<file path="src/rtl/regsel_pkg.sv">
`default_nettype none
// ============================================================================
// Module  : regsel_pkg
// Purpose : Shared constants and helpers for the register-select scoreboard.
// Revision: 1.0 - initial parametrised release
// ============================================================================
package regsel_pkg;

  localparam int OPC_W     = 5;
  // Ra sits immediately below the opcode; Rb and Rc follow, each IDX_W bits lower.
  localparam int RA_OFS    = OPC_W;
  localparam int MAX_REGS  = 32;

  function automatic logic [MAX_REGS-1:0] onehot(input logic [4:0] idx);
    logic [MAX_REGS-1:0] v;
    v      = '0;
    v[idx] = 1'b1;
    return v;
  endfunction

endpackage
`default_nettype wire

</file>
<file path="src/rtl/regsel_onehot_dec.sv">
`default_nettype none
// ============================================================================
// Module  : regsel_onehot_dec
// Purpose : IDX_W-bit index to 2**IDX_W one-hot decoder.
// Revision: 1.0 - initial parametrised release
// ============================================================================
module regsel_onehot_dec #(
  parameter int IDX_W = 4
) (
  input  logic [IDX_W-1:0]        idx,
  output logic [(1<<IDX_W)-1:0]   dec
);

  for (genvar i = 0; i < (1 << IDX_W); i++) begin : g_bit
    assign dec[i] = (idx == IDX_W'(i));
  end

endmodule
`default_nettype wire

</file>
<file path="src/rtl/regsel_scoreboard.sv">
`default_nettype none
// ============================================================================
// Module  : regsel_scoreboard
// Purpose : Instruction latch, Ra/Rb/Rc strobe decode, immediate sign-extend
//           and per-register busy scoreboard with hazard stall.
// Revision: 1.0 - initial parametrised release
// ============================================================================
module regsel_scoreboard
  import regsel_pkg::*;
#(
  parameter int NUM_REGS = 16,
  parameter int IR_W     = 32,
  parameter int DATA_W   = 32,
  parameter int IMM_W    = 19,
  parameter int LINK_REG = NUM_REGS - 1,
  parameter bit R0_ZERO  = 1'b1
) (
  input  logic                        clk,
  input  logic                        rst_n,
  input  logic                        ir_load,
  input  logic [IR_W-1:0]             ir_in,
  input  logic                        gra,
  input  logic                        grb,
  input  logic                        grc,
  input  logic                        r_in,
  input  logic                        r_out,
  input  logic                        ba_out,
  input  logic                        link_in,
  input  logic                        reserve,
  input  logic                        commit,
  input  logic [$clog2(NUM_REGS)-1:0] commit_idx,
  output logic [OPC_W-1:0]            opcode,
  output logic [DATA_W-1:0]           imm_sext,
  output logic [NUM_REGS-1:0]         rin_cs,
  output logic [NUM_REGS-1:0]         rout_cs,
  output logic                        ba_zero,
  output logic                        hazard,
  output logic                        sel_err,
  output logic [NUM_REGS-1:0]         busy_vec
);

  localparam int IDX_W = $clog2(NUM_REGS);
  localparam int RA_HI = IR_W - 1 - RA_OFS;
  localparam int RB_HI = RA_HI - IDX_W;
  localparam int RC_HI = RB_HI - IDX_W;

  localparam logic [MAX_REGS-1:0] c_link_oh_full = onehot(5'(LINK_REG));
  localparam logic [NUM_REGS-1:0] c_link_oh      = c_link_oh_full[NUM_REGS-1:0];

  logic [IR_W-1:0]     r_ir;
  logic [NUM_REGS-1:0] r_busy;

  logic [IDX_W-1:0]    w_ra;
  logic [IDX_W-1:0]    w_rb;
  logic [IDX_W-1:0]    w_rc;
  logic [IDX_W-1:0]    w_sel;
  logic [NUM_REGS-1:0] w_dec;
  logic                w_read_req;
  logic                w_r0_base;
  logic                w_hazard;

  assign w_ra = r_ir[RA_HI -: IDX_W];
  assign w_rb = r_ir[RB_HI -: IDX_W];
  assign w_rc = r_ir[RC_HI -: IDX_W];

  assign opcode   = r_ir[IR_W-1 -: OPC_W];
  assign imm_sext = DATA_W'($signed(r_ir[IMM_W-1:0]));
  assign busy_vec = r_busy;

  always_comb begin
    w_sel = '0;
    if (gra)      w_sel = w_ra;
    else if (grb) w_sel = w_rb;
    else if (grc) w_sel = w_rc;
  end

  assign sel_err = (gra & grb) | (gra & grc) | (grb & grc);

  regsel_onehot_dec #(
    .IDX_W (IDX_W)
  ) u_dec (
    .idx (w_sel),
    .dec (w_dec)
  );

  // A base-address read of R0 is served by the bus driving zero, so it never
  // touches the register file and cannot conflict with a pending write.
  assign w_read_req = r_out | ba_out;
  assign w_r0_base  = R0_ZERO && ba_out && (w_sel == '0);

  assign w_hazard = (w_read_req && !w_r0_base && r_busy[w_sel])
                  | (r_in && r_busy[w_sel])
                  | (reserve && r_busy[w_ra]);

  always_comb begin
    rout_cs = '0;
    rin_cs  = link_in ? c_link_oh : '0;
    if (!w_hazard) begin
      if (w_read_req && !w_r0_base) rout_cs = w_dec;
      if (r_in)                     rin_cs  = rin_cs | w_dec;
    end
  end

  assign ba_zero = w_r0_base && !w_hazard;
  assign hazard  = w_hazard;

  always_ff @(posedge clk or negedge rst_n) begin
    if (!rst_n) begin
      r_ir <= '0;
    end else if (ir_load) begin
      r_ir <= ir_in;
    end
  end

  // Set is applied after clear so a same-cycle reserve beats a commit.
  always_ff @(posedge clk or negedge rst_n) begin
    if (!rst_n) begin
      r_busy <= '0;
    end else begin
      logic [NUM_REGS-1:0] v_next;
      v_next = r_busy;
      if (commit)                v_next[commit_idx] = 1'b0;
      if (reserve && !w_hazard)  v_next[w_ra]       = 1'b1;
      r_busy <= v_next;
    end
  end

endmodule
`default_nettype wire
</file>
<file path="config.mk">
export PLATFORM = ihp-sg13g2
export DESIGN_NAME = regsel_scoreboard
export DESIGN_NICKNAME = d
export VERILOG_FILES = /design/src/rtl/regsel_pkg.sv /design/src/rtl/regsel_onehot_dec.sv /design/src/rtl/regsel_scoreboard.sv
export SDC_FILE = /design/constraint.sdc
export NUM_CORES = 1
export LEC_CHECK = 0
export BUFFER_PORTS_ARGS = -buffer_cell sg13g2_buf_4
export CORE_ASPECT_RATIO = 1.5
export CORE_MARGIN = 22
export CORE_UTILIZATION = 46
export DETAILED_ROUTE_END_ITERATION = 7
export PLACE_DENSITY = 0.78
export RECOVER_POWER = 100
export SLEW_MARGIN = 20
export SYNTH_ARGS = -nofsm -noshare
export SYNTH_HDL_FRONTEND = slang
export SYNTH_HIERARCHICAL = 1
export SYNTH_SLANG_ARGS = --single-unit
</file>
<file path="constraint.sdc">
create_clock -name clk -period 1.4 [get_ports clk]
set_input_delay 0.07 -clock clk [delete_from_list [all_inputs] [get_ports clk]]
set_output_delay 0.07 -clock clk [all_outputs]
set_load 0.005 [all_outputs]
</file>
==> results.md, run 1 <==
* Outcome: finished, violations left
* Failing checks: setup timing
* Vias per cell at between 5 and 6
* CP Max Fanout at 7
* First-pass GRT wire length at 22450 µm
* Fin crit period at approximately 1.7 ns
* Final Hold Viols at 0
* CP Data Required Time at roughly 1.3 ns
* Vias in the first global route at roughly 3100
* Starting Density at a little under half
* Die area at approximately 0.024 mm²
* Final setup viols at 50
* # Taps at 0
* CTS clk-pin slew, worst paths at approximately 0.040 ns
* Worst Path Arrival at roughly 1.7 ns
* Die width at roughly 130 µm
* Clk Latency, worst-skew pair at 0.23 ns
* GP Congestion at 0.5537
* CORE AREA at between 0.01 and 0.015 mm²
* Post-route ant nets at 0
* Final Non-Filler Cells at between 500 and 600
* Layout Skew at ~0.0050 ns
* WL final at ~15000 µm
* Diodes inserted at 0
* Avg WL per Cell at ~28 µm
* Top_reg_cell synth: dfrbpq_1
* Clock Sinks at 48
* Post-synthesis sequential area ratio at 41.59%
* Initial antenna violation count at 0
* Share of cells above drive strength 1 at a little under a third
* IO Count at approximately 140
* RSZ-0062 raised after global routing: yes
* Syn nets at 406
* Yosys cell types at 31
* Htree depth at 3
* Overall Global Routing Usage at approximately 8.6%
* Cell with the most instances after synthesis: buf_1
* Drt drc at 0
* CTS Buffer Depth at 2
* Max-cap violations at 0
* FP Rows at 35
* #FFs+latches synth at 48
* Routed vias at slightly above 3000
* Final Cycle Share at 122.9%
* Largest net degree at the start of global routing at 9
* Syn avg cell area at roughly 16 µm²
* Hold Path Class: in -> reg
* Max Freq at 581.4 MHz
* Hold slack final at approximately 0.010 ns
* Area contributors post-synth: dfrbpq_1 (42%), mux2_1 (9.9%), buf_1 (6.3%)
* Synth top area share at around 42%
* Max-fanout violation count at 0
* Setup crit start kind: flip-flop
* CTS tree: built
* TritonRoute pass-1 iters at 4
* Worst slew pin tran at about 0.28 ns
* Leak at just under 300 nW
* Die Ht at around 180 µm
* Grt total ovfl at 0
* Total number of yosys warnings at 5
* Port Buf Inserts at 135
* Critical path class: reg -> out
* VDD IR max at between 5000 and 6000 µV
* Inst Count DP at ~520
* Nets at ~590
* Clock buffer count from CTS at 9
* 1st-iter DRT viols at between 150 and 200
* Most instantiated cells after synthesis: buf_1 (49), dfrbpq_1 (48), nor2_1 (45)
* Power Density at ~540 mW/mm²
* Hpwl dp at 12280 µm
* Syn Inst Count at roughly 360
* Mapped Area at approximately 0.0057 mm²
* Final Worst Setup Slack at -0.3201 ns
* Cell taking the most area after synthesis: dfrbpq_1
* CTS root buf: buf_4
* Area Growth Syn to Fin at 51.25%
* CP Capture Type: output port
* Max Transition Viols Final at 0
* Relative slew slack at between 80% and 90%
cell families (layout without fill, tap and decap cells):
| group | after synthesis | count (layout) | synth area share (%) |
|---|---|---|---|
| AND/OR/NAND/NOR | 147 | 147 | 23.14 |
| buffers and inverters | 68 | 247 | 10.59 |
| AO/OA/AOI/OAI | 55 | 55 | 9.625 |
| flip-flops | 48 | 48 | 41.59 |
| multiplexers | 40 | 40 | 15.05 |
worst max-delay path, stage by stage, from the launching register on:
cell and delay (ns):
dfrbpq_1 0.19, nand3b_1 0.14, a21oi_2 0.13, mux2_2 0.20, a221oi_1 0.22, a22oi_1 0.11, buf_4 0.11, buf_8 0.09
buf_8 0.09, nor2_2 0.07, buf_4 0.11
state kept, by name (all words and copies together), names as in the netlist:
register / count
r_ir: 32
busy_vec: 16
layout make-up:
| class | count | area [µm²] |
|---|---|---|
| Timing Repair Buffer | 230 | 3197 |
| Sequential cell | 48 | 2351 |
| Inverter | 8 | 43.55 |
| Multi-Input combinational cell | 242 | 2829 |
| Fill cell | 548 | 3387 |
| Clock buffer | 9 | 130.6 |
power by group:
group	internal, mW	switching [mW]
Clock	0.236	0.267
Combinational	1.04	0.717
Sequential	2.19	0.163
final timing paths:
check	startpoint	to	slack, ns	cells past startpoint
worst min-delay path	ir_in[24]	r_ir[24]	0.01	3
min in group asynchronous	rst_n	busy_vec[6]	0.16	1
worst max register to register	r_ir[17]	busy_vec[0]	-0.14	10
worst max-delay path	r_ir[17]	rin_cs[2]	-0.32	10
worst min register to register	r_ir[4]	r_ir[4]	0.32	1
max in group asynchronous	rst_n	r_ir[4]	0.76	3
routing by layer:
metal	up-vias	GRT usage, %	wire (µm)
Metal1	1616	-	-
Metal2	1358	25.32	9150
Metal3	90	10.90	5512
Metal4	0	0	574
Metal5	-	0	0
timing repair:
item	4_1_cts	5_1_grt
endpoints found under the setup margin	50	50
hold buffers	2	1
setup buffers	11	7
gates resized for setup	63	21
pin swaps	18	7
hold endpoints to repair	2	1
layout by cell type, fill, tap and decap left out, types with 2 or more instances in the layout:
cell type	Yosys	routed
mux2_1	31	31
a221oi_1	4	4
a21oi_2	2	3
inv_1	8	8
nor3_2	4	5
nand2_2	2	2
dfrbpq_1	48	48
mux2_2	3	3
nor3_1	5	4
nand3b_1	5	5
buf_16	1	2
buf_1	49	64
buf_2	5	13
dlygate4sd2_1	0	52
nor2_1	45	14
nand2b_2	5	5
mux4_1	6	6
dlygate4sd3_1	0	3
and2_1	4	4
a22oi_1	5	5
nand3_1	39	39
nand2b_1	6	6
a21oi_1	7	6
buf_4	1	69
buf_8	4	36
nor2_2	0	31
nand2_1	19	19
o21ai_1	36	36
nor2b_1	6	6
nor4_1	4	4
stage by stage:
step                setup TNS [ns]  area, µm²  setup WS (ns)  utilization (%)  power, mW
floorplan                  -0.3548       5654       -0.03962                -      3.050
global placement            -2.561       7782       -0.09331            65.18      3.822
detailed placement          -6.618       7782        -0.1807            65.18      3.861
CTS                         -11.20       8404        -0.3085            70.40      4.618
global route                -17.95       8551        -0.4523            71.63      4.838
finish                      -11.59       8551        -0.3201            71.63      4.616
Power figures use the tool's default switching activity.
==> run 2: changes to the inputs <==
Settings changed: SETUP_SLACK_MARGIN set to 0.4.
==> run 2 against run 1 <==
The flow still finishes with violations (setup timing). Clock power increased by 3%. Utilization decreased by 0.46 points. Sequential share of layout area increased by 0.18 points. Critical path type unchanged. Highest routed layer unchanged.
==> results.md, run 2 (same netlist as run 1, synthesis figures left out) <==
* Power Density at 542.4 mW/mm² (was 539.8 mW/mm²)
* Critical path class: reg -> out (unchanged)
* Worst Path Arrival at 1.70 ns (was 1.65 ns)
* Leak at 292.1 nW (was 291.5 nW)
* Clock Sinks at 48 (unchanged)
* Initial antenna violation count at 0 (unchanged)
* Htree depth at 3 (unchanged)
* Final Hold Viols at 0 (unchanged)
* CTS tree: built (unchanged)
* Outcome: finished, violations left (unchanged)
* Relative slew slack at 88.13% (was 88.68%)
* Avg WL per Cell at 28.39 µm (was 28.37 µm)
* RSZ-0062 raised after global routing: yes (unchanged)
* TritonRoute pass-1 iters at 4 (unchanged)
* FP Rows at 35 (unchanged)
* Max-fanout violation count at 0 (unchanged)
* Hold Path Class: in -> reg (unchanged)
* Fin crit period at 1.775 ns (was 1.720 ns)
* Logic gate share of total power at 38.2% (was 38.1%)
* Post-route ant nets at 0 (unchanged)
* Share of cells above drive strength 1 at 31.05% (was 31.47%)
* Most common cell after layout, fill and taps aside: buf_4 (unchanged)
* Hpwl dp at 12850 µm (was 12280 µm)
* GP Congestion at 0.5783 (was 0.5537)
* Final setup viols at 50 (unchanged)
* CP Capture Type: output port (unchanged)
* Final Util at 71.17% (was 71.63%)
* NetSw at 1.170 mW (was 1.148 mW)
* Routed vias at 3153 (was 3064)
* Layout Skew at 0.004837 ns (was 0.004984 ns)
* Setup crit start kind: flip-flop (unchanged)
* Nets at 591 (was 587)
* Largest net degree at the start of global routing at 9 (unchanged)
* Crit path max-delay family: compound AO/OA/AOI/OAI gates (unchanged)
* Total power at 4.609 mW (was 4.616 mW)
* Final Worst Setup Slack at -0.3745 ns (was -0.3201 ns)
* Vias per cell at 5.828 (was 5.706)
* CTS clk-pin slew, worst paths at 0.05 ns (was 0.04 ns)
* Largest stage delay, worst path at 0.20 ns (was 0.22 ns)
* Inst Count DP at 525 (was 516)
* Failing checks: setup timing (unchanged)
* Clock buffer count from CTS at 9 (unchanged)
* Port Buf Inserts at 135 (unchanged)
* Slowest-stage cell, CP: a221oi_1 (unchanged)
* CTS root buf: buf_4 (unchanged)
* Diodes inserted at 0 (unchanged)
* Biggest register: r_ir (unchanged)
* CP Cell Sequence: a21oi_1 -> a22oi_1 -> buf_8 -> mux2_2 -> a221oi_1 -> a22oi_1 -> buf_4 -> buf_16 -> nor2_2 -> buf_8 (was nand3b_1 -> a21oi_2 -> mux2_2 -> a221oi_1 -> a22oi_1 -> buf_4 -> buf_8 -> buf_8 -> nor2_2 -> buf_4)
* Overall Global Routing Usage at 8.846% (was 8.577%)
* 1st-iter DRT viols at 183 (was 160)
* Sw frac at 25.38% (was 24.86%)
* # fillers at 549 (was 548)
* Clock power frac at 11.3% (was 10.9%)
* Starting Density at 47.36% (unchanged)
* Clk Latency, worst-skew pair at 0.23 ns (about the same)
* Grt total ovfl at 0 (unchanged)
* First-pass GRT wire length at 23030 µm (was 22450 µm)
* Vias in the first global route at 3173 (was 3127)
* Die area at 0.02418 mm² (unchanged)
* Cell Int Power at 3.439 mW (was 3.468 mW)
* # Taps at 0 (unchanged)
* Final Cycle Share at 126.8% (was 122.9%)
* CP Data Required Time at 1.33 ns (about the same)
* Sequential cell area at 0.002351 mm² (unchanged)
* Final Non-Filler Cells at 541 (was 537)
* Sequential power share at 50.5% (was 51.0%)
* Die Ht at 179.8 µm (unchanged)
* Max reg flops at 32 (unchanged)
* CTS Buffer Depth at 2 (unchanged)
* Max Freq at 563.5 MHz (was 581.4 MHz)
* IO Count at 136 (unchanged)
* Multi-input logic area at 0.002821 mm² (was 0.002829 mm²)
* Worst slew pin tran at 0.2975 ns (was 0.2838 ns)
* WL final at 15360 µm (was 15240 µm)
* CP Max Fanout at 8 (was 7)
* Max-cap violations at 0 (unchanged)
* CP bufs+invs at 4 (unchanged)
* Die width at 134.5 µm (unchanged)
* VDD IR max at 6127 µV (was 5250 µV)
* Max Transition Viols Final at 0 (unchanged)
* Drt drc at 0 (unchanged)
* Most frequent cells in the layout: buf_4 (77), buf_1 (71), dlygate4sd2_1 (51) (was buf_4 (69), buf_1 (64), dlygate4sd2_1 (52))
* Area Growth Syn to Fin at 50.29% (was 51.25%)
* CORE AREA at 0.01194 mm² (unchanged)
## run 2: path summary, 6_finish.rpt
check | slack [ns] | to | from | cells past startpoint
max in group asynchronous | 0.74 | r_ir[27] | rst_n | 3
hold / removal | 0.01 | r_ir[23] | ir_in[23] | 3
min in group asynchronous | 0.15 | busy_vec[5] | rst_n | 1
hold reg to reg | 0.32 | r_ir[29] | r_ir[29] | 1
setup / recovery | -0.37 | rout_cs[7] | r_ir[19] | 10
setup reg to reg | -0.26 | busy_vec[8] | r_ir[19] | 12
## run 2: per-stage QoR
stage	TNS, ns	hold WS, ns	cell area, µm²	setup slack, ns
global placement	-3.663	0.2370	8003	-0.1356
CTS	-13.76	0.002429	8373	-0.3491
global route	-22.35	0.001908	8497	-0.5232
floorplan	-0.3471	0.1670	5819	-0.03870
finish	-15.27	0.01037	8497	-0.3745
detailed placement	-4.673	0.2396	8003	-0.1938
## run 2: power groups by stage
stage	clock network (mW)	logic, mW	registers [mW]
2_1_floorplan	0	0.809	2.33
3_3_place_gp	0	1.58	2.35
3_5_place_dp	0	1.62	2.36
4_1_cts	0.527	1.79	2.34
5_1_grt	0.568	1.90	2.35
6_report	0.520	1.76	2.33
## run 2: cell type report
type	count	area share, %
clock buffer	9	1.537
sequential	48	27.67
timing repair buffer	234	37.07
inverter	8	0.5125
multi-input combinational	242	33.21
## run 2: timing repair
action | CTS | global route
pin swaps | 12 | 3
hold buffers | 0 | 1
hold endpoints to repair | 0 | 1
setup endpoints to repair | 58 | 58
resized for setup | 20 | 15
setup buffers | 5 | 1
## run 2: tightest hold or removal path: cells and delay by family
family                 cells  cell delay [ns]
buffers and inverters      1             0.06
AO/OA/AOI/OAI              1             0.04
AND/OR/NAND/NOR            1             0.04
## run 2: layer usage
metal,track usage (%),wire length [µm],vias to the layer above
Metal3,11.71,5733,100
Metal1,-,-,1624
Metal5,0,0,-
Metal2,25.48,8974,1429
Metal4,0.01988,651,0
==> run 3: changes to the inputs <==
Settings changed: CORE_UTILIZATION 46 to 45, SYNTH_HIERARCHICAL 1 to unset.
==> run 3 against run 2 <==
The run still ends with setup timing unresolved. Critical endpoint is now rin_cs[5]. Clock-buffer cell count is the same. Via count is 4.5% lower. Routed wire length grew 3.7%. Critical path type unchanged.
==> results.md, run 3 <==
* Outcome: finished, violations left (unchanged)
* Failing checks: setup timing (unchanged)
* Nets at 557 (was 591)
* Critical R2R Launch: r_ir[15] (was r_ir[19])
* Relative slew slack at 89.27% (was 88.13%)
* Syn nets at 368 (was 406)
* CP Capture Type: output port (unchanged)
* Most common cell after layout, fill and taps aside: buf_4 (unchanged)
* FF-to-FF setup slack at -0.25 ns (was -0.26 ns)
* CTS root buf: buf_4 (unchanged)
* Total number of yosys warnings at 2 (was 5)
* Worst Path Arrival at 1.67 ns (was 1.70 ns)
* # Taps at 0 (unchanged)
* Synth top area share at 44.60% (was 41.59%)
* Final Non-Filler Cells at 507 (was 541)
* CORE AREA at 0.01129 mm² (was 0.01194 mm²)
* Die width at 132.4 µm (was 134.5 µm)
* Max reg flops at 32 (unchanged)
* Syn avg cell area at 16.48 µm² (was 15.79 µm²)
* Slowest-stage cell, CP: mux4_1 (was a221oi_1)
* CTS tree: built (unchanged)
* First-pass GRT wire length at 22800 µm (was 23030 µm)
* Total power at 5.132 mW (was 4.609 mW)
* RSZ-0062 raised after global routing: yes (unchanged)
* Hpwl dp at 13400 µm (was 12850 µm)
* Most instantiated cells after synthesis: dfrbpq_1 (48), buf_1 (46), o21ai_1 (36) (was buf_1 (49), dfrbpq_1 (48), nor2_1 (45))
* Max layer used: Metal4 (unchanged)
* Setup crit start: r_ir[15] (was r_ir[19])
* Hold Path Class: in -> reg (unchanged)
* Max Freq at 573.2 MHz (was 563.5 MHz)
* Area contributors post-synth: dfrbpq_1 (45%), mux2_1 (9.6%), mux4_1 (7.2%) (was dfrbpq_1 (42%), mux2_1 (9.9%), buf_1 (6.3%))
* Post-synthesis sequential area ratio at 44.60% (was 41.59%)
* R2r endpoint: busy_vec[12] (was busy_vec[8])
* Metal3 routed WL at 6083 µm (was 5733 µm)
* Die Ht at 176.6 µm (was 179.8 µm)
* Most frequent cells in the layout: buf_4 (92), buf_1 (69), dlygate4sd2_1 (49) (was buf_4 (77), buf_1 (71), dlygate4sd2_1 (51))
* Final Worst Setup Slack at -0.3445 ns (was -0.3745 ns)
* Drt drc at 0 (unchanged)
* Final Cycle Share at 124.6% (was 126.8%)
* Leak at 269.0 nW (was 292.1 nW)
* WL final at 15920 µm (was 15360 µm)
* Routed vias at 3010 (was 3153)
* Largest stage delay, worst path at 0.25 ns (was 0.20 ns)
* Final Hold Viols at 0 (unchanged)
* Largest net degree at the start of global routing at 9 (unchanged)
* Layout Skew at 0.005731 ns (was 0.004837 ns)
* Metal2 wire length at 9067 µm (was 8974 µm)
* Area Growth Syn to Fin at 54.99% (was 50.29%)
* Grt total ovfl at 0 (unchanged)
* Multi-input logic area at 0.002478 mm² (was 0.002821 mm²)
* 1st-iter DRT viols at 220 (was 183)
* Post-route ant nets at 0 (unchanged)
* Syn Inst Count at 320 (was 358)
* #FFs+latches synth at 48 (unchanged)
* Htree depth at 3 (unchanged)
* Vias per cell at 5.937 (was 5.828)
* Top_reg_cell synth: dfrbpq_1 (unchanged)
* Starting Density at 46.71% (was 47.36%)
* Cell with the most instances after synthesis: dfrbpq_1 (was buf_1)
* Diodes inserted at 0 (unchanged)
* Max-cap violations at 0 (unchanged)
* Final setup viols at 50 (unchanged)
* Cell taking the most area after synthesis: dfrbpq_1 (unchanged)
* CTS Buffer Depth at 2 (unchanged)
* Power Density at 628.0 mW/mm² (was 542.4 mW/mm²)
* Vias in the first global route at 2835 (was 3173)
* # fillers at 492 (was 549)
* Biggest register: r_ir (unchanged)
* Setup crit start kind: flip-flop (unchanged)
* Avg WL per Cell at 31.41 µm (was 28.39 µm)
* R2R depth at 12 (unchanged)
* Fin crit period at 1.744 ns (was 1.775 ns)
* Critical path class: reg -> out (unchanged)
* Sequential cell area at 0.002351 mm² (unchanged)
* Max-fanout violation count at 0 (unchanged)
* CP Max Fanout at 6 (was 8)
* Clock buffer count from CTS at 9 (unchanged)
* CP Data Required Time at 1.33 ns (about the same)
* FP Rows at 34 (was 35)
* Port Buf Inserts at 135 (unchanged)
* Inst Count DP at 484 (was 525)
* Clk Latency, worst-skew pair at 0.23 ns (about the same)
* Overall Global Routing Usage at 9.218% (was 8.846%)
* IO Count at 136 (unchanged)
* Die area at 0.02337 mm² (was 0.02418 mm²)
* GP Congestion at 0.5820 (was 0.5783)
* Clock Sinks at 48 (unchanged)
* CTS clk-pin slew, worst paths at 0.05 ns (about the same)
* Mapped Area at 0.005273 mm² (was 0.005654 mm²)
* Yosys cell types at 26 (was 31)
* Worst slew pin tran at 0.2690 ns (was 0.2975 ns)
* VDD IR max at 7522 µV (was 6127 µV)
* TritonRoute pass-1 iters at 4 (unchanged)
* Metal4 Wirelength at 773 µm (was 651 µm)
* Max Transition Viols Final at 0 (unchanged)
* Share of cells above drive strength 1 at 28.60% (was 31.05%)
* Initial antenna violation count at 0 (unchanged)
* CP Cell Sequence: nand3b_1 -> a22oi_1 -> buf_8 -> mux4_1 -> mux4_1 -> buf_2 -> buf_2 -> nand3_1 -> buf_4 -> nor3_2 -> buf_4 (was a21oi_1 -> a22oi_1 -> buf_8 -> mux2_2 -> a221oi_1 -> a22oi_1 -> buf_4 -> buf_16 -> nor2_2 -> buf_8)
* Critical Path Sink: rin_cs[5] (was rout_cs[7])
==> run 3: worst min-delay path by stage <==
stage / startpoint / end / slack, ns / cells past startpoint
3_5_place_dp: ir_in[26] / r_ir[26] / 0.24 / 3
6_report: ir_in[21] / r_ir[21] / 0.03 / 2
5_1_grt: ir_in[3] / r_ir[3] / 0.002 / 2
2_1_floorplan: rst_n / busy_vec[0] / 0.17 / 0
3_3_place_gp: ir_in[24] / r_ir[24] / 0.24 / 3
4_1_cts: ir_in[25] / r_ir[25] / 0.005 / 3
==> run 3: area by class of cell <==
| class | instances | share of cell area (%) |
|---|---|---|
| timing repair buffer | 233 | 37.57 |
| multi-input combinational | 192 | 30.33 |
| sequential | 48 | 28.77 |
| inverter | 25 | 1.732 |
| clock buffer | 9 | 1.599 |
==> run 3: critical path, delay by kind of cell (launching register included) <==
kind | cells | cell delay [ns]
AO/OA/AOI/OAI | 1 | 0.12
buffers and inverters | 5 | 0.51
AND/OR/NAND/NOR | 3 | 0.17
multiplexers | 2 | 0.47
flip-flops | 1 | 0.19
==> run 3: report_power, final <==
group          total, mW  internal [mW]  switching (mW)
logic               2.21           1.29           0.919
registers           2.41           2.23           0.187
clock network      0.505          0.236           0.269
total               5.13           3.76            1.37
==> run 3: what timing repair did <==
item                       in CTS  in global routing
hold endpoints to repair        2                  6
setup buffers                   5                  3
pin swaps                      13                  6
hold buffers                    2                  4
setup endpoints to repair      58                 58
gates resized for setup        23                 18
==> run 3: routing by layer <==
layer,up-vias,track usage [%]
Metal3,113,11.90
Metal5,-,0
Metal4,0,0.2210
Metal2,1389,26.70
Metal1,1508,-
==> run 3: logic make-up (layout without fill, tap and decap cells) <==
logic type,after synthesis,in the layout,share of synthesized area [%]
buffers and inverters,80,267,11.91
and+or+nand+nor,105,105,17.83
muxes,38,38,16.86
AOI/OAI and AO/OA,49,49,8.807
DFF,48,48,44.60
==> run 3: stage by stage <==
step	setup slack (ns)	hold WS [ns]	TNS, ns	utilization, %	instance area (µm²)
after floorplan	-0.06283	0.1670	-1.122	-	5378
after global placement	-0.1067	0.2361	-2.484	67.13	7579
after detailed placement	-0.2142	0.2432	-5.046	67.13	7579
after CTS	-0.3539	0.004929	-13.58	70.33	7940
after global routing	-0.4827	0.002185	-19.95	72.39	8172
final	-0.3445	0.03234	-13.82	72.39	8172
